==> config.mk <==
export PLATFORM = asap7
export DESIGN_NAME = matrix_stream_loader_flat
export DESIGN_NICKNAME = d
export VERILOG_FILES = /design/src/rtl/matrix_stream_loader_if.sv /design/src/rtl/matrix_stream_loader.sv /design/src/flat_wrapper.sv
export SDC_FILE = /design/constraint.sdc
export NUM_CORES = 1
export LEC_CHECK = 0
export BUFFER_PORTS_ARGS = -buffer_cell BUFx4_ASAP7_75t_R
export CORE_MARGIN = 2
export CORE_UTILIZATION = 40
export CORNER = BC
export DETAILED_ROUTE_END_ITERATION = 10
export HOLD_SLACK_MARGIN = 10.0
export PLACE_DENSITY = 0.65
export SYNTH_ARGS = -nofsm -noshare
export SYNTH_HDL_FRONTEND = slang
export SYNTH_SLANG_ARGS = --single-unit
==> constraint.sdc <==
# times in ps, capacitances in fF
create_clock -name clock_signal -period 264 [get_ports clock_signal]
set_input_delay 13.2 -clock clock_signal [delete_from_list [all_inputs] [get_ports clock_signal]]
set_output_delay 13.2 -clock clock_signal [all_outputs]
set_load 0.5 [all_outputs]
==> src/rtl/matrix_stream_loader_if.sv <==
// Valid/ready element stream into matrix_stream_loader.
interface matrix_stream_loader_if #(
  parameter int DATA_WIDTH = 8
);
  logic                  element_valid;
  logic [DATA_WIDTH-1:0] element_data;
  logic                  element_ready;

  modport master (
    output element_valid,
    output element_data,
    input  element_ready
  );

  modport slave (
    input  element_valid,
    input  element_data,
    output element_ready
  );
endinterface

==> src/rtl/matrix_stream_loader.sv <==
// Assembles two square matrices (A then B) from a row-major element stream,
// presents them in parallel, pulses start_operation once and waits for the
// adder's operation_complete before loading the next pair.
module matrix_stream_loader #(
  parameter int MATRIX_SIZE = 4,
  parameter int DATA_WIDTH  = 8
) (
  input  logic                                                 clock_signal,
  input  logic                                                 reset_signal,
  input  logic                                                 clear_request,
  matrix_stream_loader_if.slave                                elem_if,
  output logic [MATRIX_SIZE-1:0][MATRIX_SIZE-1:0][DATA_WIDTH-1:0] matrix_a_output,
  output logic [MATRIX_SIZE-1:0][MATRIX_SIZE-1:0][DATA_WIDTH-1:0] matrix_b_output,
  output logic                                                 start_operation,
  input  logic                                                 operation_complete,
  output logic [$clog2(MATRIX_SIZE*MATRIX_SIZE)-1:0]           element_index,
  output logic                                                 loader_busy
);

  localparam int IDX_W = $clog2(MATRIX_SIZE*MATRIX_SIZE);
  localparam int RC_W  = $clog2(MATRIX_SIZE);
  localparam logic [IDX_W-1:0] LAST_IDX = IDX_W'(MATRIX_SIZE*MATRIX_SIZE - 1);
  localparam logic [RC_W-1:0]  LAST_RC  = RC_W'(MATRIX_SIZE - 1);

  typedef logic [MATRIX_SIZE-1:0][MATRIX_SIZE-1:0][DATA_WIDTH-1:0] mat_t;

  typedef enum logic [1:0] {
    LOAD_A    = 2'd0,
    LOAD_B    = 2'd1,
    ISSUE     = 2'd2,
    WAIT_DONE = 2'd3
  } state_t;

  state_t           state_q, state_d;
  logic [IDX_W-1:0] idx_q, idx_d;
  logic [RC_W-1:0]  row_q, row_d;
  logic [RC_W-1:0]  col_q, col_d;
  mat_t             mat_a_q, mat_a_d;
  mat_t             mat_b_q, mat_b_d;
  logic             ready_q, ready_d;
  logic             start_q, start_d;
  logic             busy_q, busy_d;
  logic             xfer;

  // Row/column tracked alongside the flat index so no divider is needed.
  assign xfer = elem_if.element_valid && ready_q;

  // Next-state, index and matrix-write decode; clear wins over everything.
  always_comb begin
    state_d = state_q;
    idx_d   = idx_q;
    row_d   = row_q;
    col_d   = col_q;
    mat_a_d = mat_a_q;
    mat_b_d = mat_b_q;

    if (clear_request) begin
      state_d = LOAD_A;
      idx_d   = '0;
      row_d   = '0;
      col_d   = '0;
    end else begin
      case (state_q)
        LOAD_A, LOAD_B: begin
          if (xfer) begin
            if (state_q == LOAD_A) begin
              mat_a_d[row_q][col_q] = elem_if.element_data;
            end else begin
              mat_b_d[row_q][col_q] = elem_if.element_data;
            end
            if (idx_q == LAST_IDX) begin
              idx_d   = '0;
              row_d   = '0;
              col_d   = '0;
              state_d = (state_q == LOAD_A) ? LOAD_B : ISSUE;
            end else begin
              idx_d = idx_q + IDX_W'(1);
              if (col_q == LAST_RC) begin
                col_d = '0;
                row_d = row_q + RC_W'(1);
              end else begin
                col_d = col_q + RC_W'(1);
              end
            end
          end
        end
        ISSUE: begin
          state_d = WAIT_DONE;
        end
        WAIT_DONE: begin
          if (operation_complete) begin
            state_d = LOAD_A;
          end
        end
        default: begin
          state_d = LOAD_A;
        end
      endcase
    end
  end

  // Status flags are registered from the next state: they track state_q
  // exactly but still read 0 while reset is held.
  always_comb begin
    ready_d = (state_d == LOAD_A) || (state_d == LOAD_B);
    start_d = (state_d == ISSUE);
    busy_d  = (state_d == ISSUE) || (state_d == WAIT_DONE);
  end

  // State, counters, matrices and status registers.
  always_ff @(posedge clock_signal or negedge reset_signal) begin
    if (!reset_signal) begin
      state_q <= LOAD_A;
      idx_q   <= '0;
      row_q   <= '0;
      col_q   <= '0;
      mat_a_q <= '0;
      mat_b_q <= '0;
      ready_q <= 1'b0;
      start_q <= 1'b0;
      busy_q  <= 1'b0;
    end else begin
      state_q <= state_d;
      idx_q   <= idx_d;
      row_q   <= row_d;
      col_q   <= col_d;
      mat_a_q <= mat_a_d;
      mat_b_q <= mat_b_d;
      ready_q <= ready_d;
      start_q <= start_d;
      busy_q  <= busy_d;
    end
  end

  assign elem_if.element_ready = ready_q;
  assign matrix_a_output       = mat_a_q;
  assign matrix_b_output       = mat_b_q;
  assign start_operation       = start_q;
  assign element_index         = idx_q;
  assign loader_busy           = busy_q;

endmodule

==> src/flat_wrapper.sv <==
// flat-port wrapper written by rule: the top's interface ports become plain ports
module matrix_stream_loader_flat 
#(
  parameter int MATRIX_SIZE = 4,
  parameter int DATA_WIDTH  = 8
)
  (clock_signal, reset_signal, clear_request, matrix_a_output, matrix_b_output, start_operation, operation_complete, element_index, loader_busy, elem_if_element_valid, elem_if_element_data, elem_if_element_ready);
  matrix_stream_loader_if #(.DATA_WIDTH(DATA_WIDTH)) elem_if_i ();
  input  logic clock_signal;
  input  logic reset_signal;
  input  logic clear_request;
  output logic [MATRIX_SIZE-1:0][MATRIX_SIZE-1:0][DATA_WIDTH-1:0] matrix_a_output;
  output logic [MATRIX_SIZE-1:0][MATRIX_SIZE-1:0][DATA_WIDTH-1:0] matrix_b_output;
  output logic start_operation;
  input  logic operation_complete;
  output logic [$clog2(MATRIX_SIZE*MATRIX_SIZE)-1:0] element_index;
  output logic loader_busy;
  input wire logic [$bits(elem_if_i.element_valid)-1:0] elem_if_element_valid;
  input wire logic [$bits(elem_if_i.element_data)-1:0] elem_if_element_data;
  output wire logic [$bits(elem_if_i.element_ready)-1:0] elem_if_element_ready;
  assign elem_if_i.element_valid = elem_if_element_valid;
  assign elem_if_i.element_data = elem_if_element_data;
  assign elem_if_element_ready = elem_if_i.element_ready;
  matrix_stream_loader #(.MATRIX_SIZE(MATRIX_SIZE), .DATA_WIDTH(DATA_WIDTH)) u_core (.clock_signal(clock_signal), .reset_signal(reset_signal), .clear_request(clear_request), .elem_if(elem_if_i), .matrix_a_output(matrix_a_output), .matrix_b_output(matrix_b_output), .start_operation(start_operation), .operation_complete(operation_complete), .element_index(element_index), .loader_busy(loader_busy));
endmodule
# After elaboration in Yosys (flattened, before gate mapping)
# Index checks and enable logic that the tools add are counted.
dict set report word_totals {
  out_inout_bits 263
  word_cells 97
  input_bits 13
  register_bits 269
}
dict set report classes {
  n_eq_ne 8
  reduce_logical 15
  addsub 3
  n_lt_le_gt_ge 4
  n_bitwise 2
  mux 26
}
# operator count
set ops {}
lappend ops {{128-bit bitwise mux} 2}
lappend ops {{32-bit demux with 2-bit select} 1}
lappend ops {{32-bit 2-to-1 mux} 1}
lappend ops {{2-bit 2-to-1 mux} 15}
lappend ops {{8-bit demux with 2-bit select} 1}
lappend ops {{4-bit 2-to-1 mux} 4}
lappend ops {{2-bit == test, second input constant} 5}
lappend ops {{8-bit 2-to-1 mux} 1}
lappend ops {{4-bit AND reduction} 2}
lappend ops {{2-bit by 3-bit less-than comparator with 1-bit output, second input constant} 2}
lappend ops {{2-bit case mux with 3 select lines} 1}
lappend ops {{2-bit by 1-bit adder with 2-bit output, second input constant} 2}
lappend ops {{4-bit by 1-bit adder with 4-bit output, second input constant} 1}
lappend ops {{2-bit by 1-bit == test with 1-bit output, second input constant} 2}
lappend ops {{4-bit == test, second input constant} 1}
lappend ops {{2-bit by 1-bit greater-or-equal comparator with 1-bit output, second input constant} 2}
lappend ops {{2-bit zero test} 2}
lappend ops {{2-bit nonzero test} 2}
lappend ops {{1-bit logical AND} 3}
lappend ops {{3-bit AND reduction} 1}
lappend ops {{3-bit nonzero test} 1}
lappend ops {{1-bit logical OR} 2}
lappend ops {{1-bit NOT} 2}
lappend ops {{2-bit AND reduction} 1}
lappend ops {{2-bit OR reduction} 1}

# Depth between registers and ports, before layout
# Gate-level depths: netlist (run 1).
dict set report depth {
  word_depth 8
  depth_mapped 8
  ltp_nobuf 4
}

# Worst setup path after synthesis (run 1)
# Ideal clock, no wire load.
dict set report synth_path {
  path_kind {register to register}
  start {reg u_core.ready_q (netlist: u_core.elem_if.element_ready)}
  end {reg u_core.mat_a_q (netlist bit u_core.matrix_a_output[69])}
  t_arrival_ps 182.1
  path_stages_with_launch 8
  setup_time_ps 14.7
  period_less_slack_ps 196.7
  path_buffers 3
  path_slack_ps 67.3
  path_cell_list {DFFASRHQNx1 > OR2x2 > BUFx6f > OR5x1 > BUFx6f > BUFx12f > NAND2x1 > OA21x2}
}
dict set report synth_via {
  elab_chain_cells 2
}
# item line
set synth_rtl {}
lappend synth_rtl {{start, declared} matrix_stream_loader.sv:40} ;# logic ready_q, ready_d;
lappend synth_rtl {{start signal, assigned} matrix_stream_loader.sv:129} ;# ready_q <= ready_d;
lappend synth_rtl {{1-bit logical AND} matrix_stream_loader.sv:46} ;# assign xfer = elem_if.element_valid && ready_q;
lappend synth_rtl {{4-bit AND reduction (no source line)} n/a}
lappend synth_rtl {{end signal, assigned} matrix_stream_loader.sv:127} ;# mat_a_q <= mat_a_d;
lappend synth_rtl {{end, declared} matrix_stream_loader.sv:38} ;# mat_t mat_a_q, mat_a_d;
# Every way passes these cells.
# A chain may end at the register's enable or synchronous reset.

# Worst setup path after layout (run 1)
dict set report layout_path {
  start {reg u_core.col_q[0]}
  end {reg u_core.mat_a_q (netlist bit u_core.matrix_a_output[56])}
}
dict set report layout_via {
  elab_chain_cells 7
  word_cells_on_any_way 8
  cone_classes {order compare: 2; mux: 5; reduce/logical: 1}
}
# item line
set layout_rtl {}
lappend layout_rtl {{start, declared} matrix_stream_loader.sv:37} ;# logic [RC_W-1:0] col_q, col_d;
lappend layout_rtl {{start signal, assigned} matrix_stream_loader.sv:126} ;# col_q <= col_d;
lappend layout_rtl {{2-bit by 3-bit less-than comparator with 1-bit output (implied by the code) / 2-bit by 1-bit greater-or-equal comparator with 1-bit output (equally long branches)} matrix_stream_loader.sv:67} ;# mat_a_d[row_q][col_q] = elem_if.element_data;
lappend layout_rtl {{1-bit logical AND (implied by the code)} matrix_stream_loader.sv:67}
lappend layout_rtl {{8-bit 2-to-1 mux (implied by the code)} matrix_stream_loader.sv:67}
lappend layout_rtl {{8-bit demux with 2-bit select *} matrix_stream_loader.sv:67}
lappend layout_rtl {{32-bit 2-to-1 mux (implied by the code) *} matrix_stream_loader.sv:67}
lappend layout_rtl {{32-bit demux with 2-bit select *} matrix_stream_loader.sv:67}
lappend layout_rtl {{128-bit bitwise mux *} matrix_stream_loader.sv:67}
# Every way passes the cells marked *; elsewhere a longest branch is shown, timed or not.

==> results of run 1 <==
-- critical path: stages (launching register included) --
cell and delay [ps]:
DFFASRHQNx1 64, BUFx3 28, NOR2x1 12, AND4x1 48
NAND2x1 47, AO21x1 20
-- logic make-up after synthesis --
group / after synthesis / synth area share [%]
buffers and inverters: 361 / 11.0
AOI/OAI and AO/OA: 351 / 18.7
DFF: 268 / 56.5
and+or+nand+nor: 265 / 13.6
xor gates and xnor gates: 1 / 0.0893
other: 1 / 0.0243
-- layout make-up --
| cell class | instances | area [sq um] | area share (%) |
|---|---|---|---|
| Sequential cell | 268 | 102 | 43.7 |
| Multi-Input combinational cell | 617 | 58.2 | 25.1 |
| Timing Repair Buffer | 360 | 35.2 | 15.2 |
| Inverter | 272 | 11.9 | 5.13 |
| Tie cell | 268 | 11.7 | 5.05 |
| Clock buffer | 56 | 8.60 | 3.70 |
| Tap cell | 154 | 4.49 | 1.93 |
| Clock inverter | 4 | 0.539 | 0.232 |
-- cell usage after synthesis, types with 2 or more instances --
cell         instances
NAND2x1             97
AND3x1              92
OR2x2                5
OR4x1               11
AND2x2              11
BUFx3               16
OR5x1                8
OA21x2             151
DFFASRHQNx1        268
AND4x1               6
OAI21x1              3
AO21x1             175
AOI21x1             19
INVx1              271
OR3x1               24
BUFx6f              10
NOR2x2               3
BUFx2               56
AND5x2               2
BUFx4f               6
NOR2x1               3
-- state kept, by name, summed over array words and instances, names as in the netlist --
register and flops:
u_core.start_operation 1, u_core.state_q 1, u_core.element_index 4, u_core.col_q 2, u_core.matrix_a_output 128, u_core.loader_busy 1
u_core.matrix_b_output 128, u_core.elem_if.element_ready 1, u_core.row_q 2
-- power by group through the flow --
| stage | combinational [W] | sequential (W) | clock (W) |
|---|---|---|---|
| floorplan | 0.000278 | 0.00125 | 0 |
| global placement | 0.000513 | 0.00126 | 0 |
| detailed placement | 0.000516 | 0.00126 | 0 |
| CTS | 0.000536 | 0.00124 | 0.00141 |
| global route | 0.000563 | 0.00124 | 0.00146 |
| finish | 0.000530 | 0.00123 | 0.00140 |
-- what timing repair did --
| item | 4_1_cts | 5_1_grt |
|---|---|---|
| hold endpoints to repair | 484 | 0 |
| gates resized for setup | 0 | 0 |
| hold buffers | 59 | 0 |
-- metal layers --
layer	global-route usage [%]	part of all wire, %	vias up	wire (um)
M1	-	-	4822	-
M2	21.0	35	7605	1810
M3	18.6	47	1091	2420
M4	4.82	14	221	741
M5	2.76	4.3	0	225
M6	0	0	0	0
M7	0	0	-	0
-- stage by stage --
step                      instance area (sq um)  worst slack, ps  utilization (%)  hold WS, ps
after global placement                      219             34.4             49.9         28.8
after global routing                        232             18.1             52.9         10.4
after CTS                                   232             28.3             52.9         10.2
after floorplan                             191             67.3                -        -3.70
after detailed placement                    219             31.4             49.9         28.0
final                                       232             25.3             52.9         15.7
-- worst paths after layout --
path	slack [ps]	cells after the start	startpoint	end
max in group asynchronous	144	6	reset_signal	u_core.matrix_a_output[109]
min in group asynchronous	16	6	reset_signal	u_core.matrix_a_output[114]
max reg2reg	25	5	u_core.col_q[0]	u_core.matrix_a_output[56]
max	25	5	u_core.col_q[0]	u_core.matrix_a_output[56]
min reg2reg	41	1	u_core.matrix_a_output[114]	u_core.matrix_a_output[114]
min	16	6	elem_if_element_data[5]	u_core.matrix_b_output[77]
-- cell usage in the layout, fill, tap and decap left out, drive strengths merged --
master       n
OAI22        1
OR2          5
OA21       151
AND4         7
OR4         11
AO21       175
AND5         3
AND3        92
AOI21       19
OA211        1
TIEHI      268
NAND3        1
INV        275
CKINVDC      1
OAI21        3
XNOR2        1
AND2        11
OR3         24
BUF        416
OR5          8
NOR2         6
AO32         1
NAND2       97
DFFASRHQN  268
==> results.py, run 1 <==
metrics = {
    "power": {
        "clkPwrFrac_pct": 44.2,
        "pwr-share-seq_pct": 39.0,
        "swShare_pct": 28.2,
        "power.density_nw_per_um2": 13600,
        "power.switching_w": 0.000893,
        "ir_worst_vdd_mv": 6.23,
        "p_leak_nw": 138,
        "power_frac_comb_pct": 16.8,
        "power_w": 0.00316,
        "p_int_w": 0.00227,
    },
    "sta": {
        "rsz0062_at_grt": "no",
        "fmax_mhz": 4190,
        "setup_tns_ps": 0,
        "fin_crit_ps": 239,
        "hold_viol": 0,
        "slew_violations": 0,
        "setup_viol": 0,
        "tightest_slew_ps": 262,
        "skew_ps": 5.12,
        "fin_crit_sh_pct": 90.4,
        "maxSlewHeadroom_pct": 18.0,
    },
    "die": {
        "start_util_pct": 40.9,
        "ios": 276,
        "core-area_sq_um": 439,
        "die_w_um": 25.2,
        "rows": 77,
        "die-area_sq_um": 635,
        "die_h_um": 25.2,
    },
    "logic_synthesis": {
        "syn_area_sq_um": 180,
        "synth_area_leaders": "DFFASRHQNx1 57%, OA21x2 8.6%, AO21x1 8.5%",
        "yosys.area.top_type": "DFFASRHQNx1",
        "synth_cells": 1247,
        "synth_area_per_cell_sq_um": 0.144,
        "yosys.cell_types.count": 31,
        "yosysTopAreaCellShare_pct": 56.5,
        "synth-seq-area-share_pct": 56.5,
        "synth_flop_cell": "DFFASRHQNx1",
        "synthArstFlopShare_pct": 100,
        "yosys_warnings": 1,
        "ys_seq_elements": 268,
    },
    "flow_run": {
        "cap_violations": 0,
    },
    "routing": {
        "detail-route-antenna-nets": 0,
        "vias_per_cell": 6.87,
        "drtPass1Iterations": 4,
        "vias": 13700,
        "drt_wl_total_mm": 5.20,
        "routedWlPerCell_um": 2.60,
        "post-route-drc-count": 0,
        "drt-initial-drc-count": 310,
    },
    "setup_path": {
        "worstPathArrival_ps": 294,
        "path_class": "reg2reg",
        "cp.required_ps": 319,
        "start_kind": "register",
        "critPathMaxFanout": 17,
        "endpoint_kind": "register",
    },
    "place": {
        "dp_hpwl_mm": 3.55,
        "placed_cells_incl_taps": 1880,
        "io_buffers": 275,
        "gp_congestion": 0.556,
    },
    "layout": {
        "instances_no_fill": 1999,
        "syn2layout_area_growth_pct": 29.3,
        "final_net_count": 1834,
        "fillCellCount": 2237,
        "final_layout_size_suffix_gt1_share_pct": 32.3,
        "diodes": 0,
    },
    "clock_network": {
        "cts_sinks": 268,
        "h-tree-depth": 2,
        "cts_setup_buffers": 0,
        "path_clk_slew_ps": 11,
        "clk_path_buf_depth": 3,
        "numCtsBuffers": 34,
        "clk_latency_ps": 71,
        "cts_tree": "done",
        "cts_root_buffer": "BUFx4",
    },
    "global_route": {
        "grt_pass1_vias": 12100,
        "grt_pass1_wl_mm": 7.62,
        "groute.usage.overall_pct": 9.58,
        "overflow": 0,
        "grt_max_degree": 67,
    },
    "min_path": {
        "worst_hold_path_type": "in2reg",
    },
    "outcome": {
        "status": "completed",
    },
}
Note: power is estimated with default switching activity, not from simulation.
==> run 2: changes to the inputs <==
--- a/config.mk
+++ b/config.mk
@@ -6,6 +6,7 @@
 export NUM_CORES = 1
 export LEC_CHECK = 0
 export BUFFER_PORTS_ARGS = -buffer_cell BUFx4_ASAP7_75t_R
+export CORE_ASPECT_RATIO = 1.2
 export CORE_MARGIN = 2
 export CORE_UTILIZATION = 40
 export CORNER = BC
==> run 2 against run 1 <==
  * Clock power is 22% lower
  * Largest power group is now sequential cells
  * Design area is 2.1% lower
  * Wire length is 2.1% lower
  * Non-clock buffer count is 20 lower
  * Via count is 3.2% lower
==> results.py, run 2 (same netlist as run 1, synthesis figures left out) <==
metrics = {
    "outcome": {
        "status": "completed",
    },
    "min_path": {
        "whs_path_depth": 4,
        "worst_hold_path_type": "in2reg",
    },
    "layout": {
        "diodes": 0,
        "syn2layout_area_growth_pct": 26.6,
        "fillCellCount": 2360,
        "final_net_count": 1795,
        "multi_input_area_sq_um": 58.2,
        "layout_commonest_cell": "BUFx4",
        "instances_no_fill": 1959,
        "layout_common_cells": "274 x BUFx4, 271 x INVx1, 268 x DFFASRHQNx1, 268 x TIEHIx1, 175 x AO21x1",
        "final_layout_size_suffix_gt1_share_pct": 30.2,
        "seqCellArea_sq_um": 102,
    },
    "die": {
        "rows": 85,
        "die_h_um": 27.2,
        "core-area_sq_um": 442,
        "die_w_um": 23.3,
        "ios": 276,
        "die-area_sq_um": 635,
        "start_util_pct": 40.6,
    },
    "clock_network": {
        "cts_sinks": 268,
        "h-tree-depth": 1,
        "clk_path_buf_depth": 3,
        "cts_setup_buffers": 0,
        "clk_latency_ps": 64,
        "cts-hold-fix-buffers": 40,
        "cts_tree": "done",
        "path_clk_slew_ps": 14,
        "cts_root_buffer": "BUFx8",
        "numCtsBuffers": 15,
    },
    "setup_path": {
        "path_class": "reg2reg",
        "cp.required_ps": 312,
        "endpoint_kind": "register",
        "crit_path_max_incr_delay_ps": 73,
        "start_kind": "register",
        "path_cells": "INVx1 -> AND4x1 -> BUFx3 -> NAND2x1 -> AOI21x1",
        "worst-r2r-cell-count": 5,
        "worstPathArrival_ps": 300,
        "crit_slowest_cell": "DFFASRHQNx1",
        "critPathMaxFanout": 36,
    },
    "sta": {
        "whs_ps": 13.0,
        "hold_viol": 0,
        "setup_tns_ps": 0,
        "fin_crit_ps": 252,
        "tightest_slew_ps": 197,
        "skew_ps": 6.26,
        "slew_violations": 0,
        "rsz0062_at_grt": "no",
        "fin_crit_sh_pct": 95.6,
        "maxSlewHeadroom_pct": 38.5,
        "fmax_mhz": 3960,
        "setup_viol": 0,
    },
    "flow_run": {
        "cap_violations": 0,
    },
    "routing": {
        "vias": 13300,
        "routedWlPerCell_um": 2.60,
        "post-route-drc-count": 0,
        "vias_per_cell": 6.79,
        "drt-initial-drc-count": 207,
        "drt_wl_total_mm": 5.09,
        "detail-route-antenna-nets": 0,
        "drtPass1Iterations": 4,
    },
    "place": {
        "placed_cells_incl_taps": 1895,
        "dp_hpwl_mm": 3.47,
        "io_buffers": 275,
        "gp_congestion": 0.546,
    },
    "power": {
        "ir_worst_vdd_mv": 4.90,
        "p_leak_nw": 134,
        "power.density_nw_per_um2": 12500,
    },
    "global_route": {
        "grt_pass1_wl_mm": 7.44,
        "grt_max_degree": 79,
        "overflow": 0,
        "grt_pass1_vias": 11700,
        "groute.usage.overall_pct": 9.43,
    },
}
run 2: final timing paths:
path / endpoint / slack (ps) / startpoint
min in group asynchronous: u_core.matrix_a_output[112] / 18 / reset_signal
setup / recovery: u_core.matrix_b_output[0] / 12 / u_core.state_q[0]
setup reg to reg: u_core.matrix_b_output[0] / 12 / u_core.state_q[0]
hold reg to reg: u_core.matrix_a_output[114] / 40 / u_core.matrix_a_output[114]
hold / removal: u_core.matrix_b_output[64] / 13 / elem_if_element_data[0]
max in group asynchronous: u_core.matrix_b_output[73] / 148 / reset_signal
run 2: critical path, delay by kind of cell (launching register included):
family | cells | cell delay [ps]
and+or+nand+nor | 2 | 63
DFF | 1 | 73
buffers and inverters | 2 | 73
AOI/OAI and AO/OA | 1 | 14
run 2: layout make-up:
type / instances / share of cell area (%)
clock buffers: 21 / 2.32
repair buffers: 340 / 14.7
tie cells: 268 / 5.16
flip-flops and latches: 268 / 44.7
well taps: 170 / 2.18
clock inverters: 3 / 0.115
multi-input cells: 617 / 25.6
inverters: 272 / 5.24
run 2: per-stage QoR:
step	util [%]	worst slack (ps)	total power, W	area, sq um
6_report	51.4	11.5	0.00285	227
5_1_grt	51.4	6.26	0.00294	227
4_1_cts	51.4	20.3	0.00287	227
3_5_place_dp	49.5	23.6	0.00177	219
3_3_place_gp	49.5	27.3	0.00177	219
2_1_floorplan	-	67.3	0.00153	191
run 2: layer usage:
metal  GRT usage, %  wire length [um]  up-vias
M7                0                 0        -
M4             3.93               650      163
M6                0                 0        0
M3             19.5              2510      956
M5             1.67               150        0
M2             20.9              1790     7460
M1                -                 -     4727
run 2: power breakdown:
group          leakage, nW  total (W)  internal, W  switching, W
Sequential            29.6    0.00123      0.00118     0.0000503
Clock                 5.34    0.00109     0.000559      0.000532
Combinational         99.6   0.000526     0.000252      0.000273
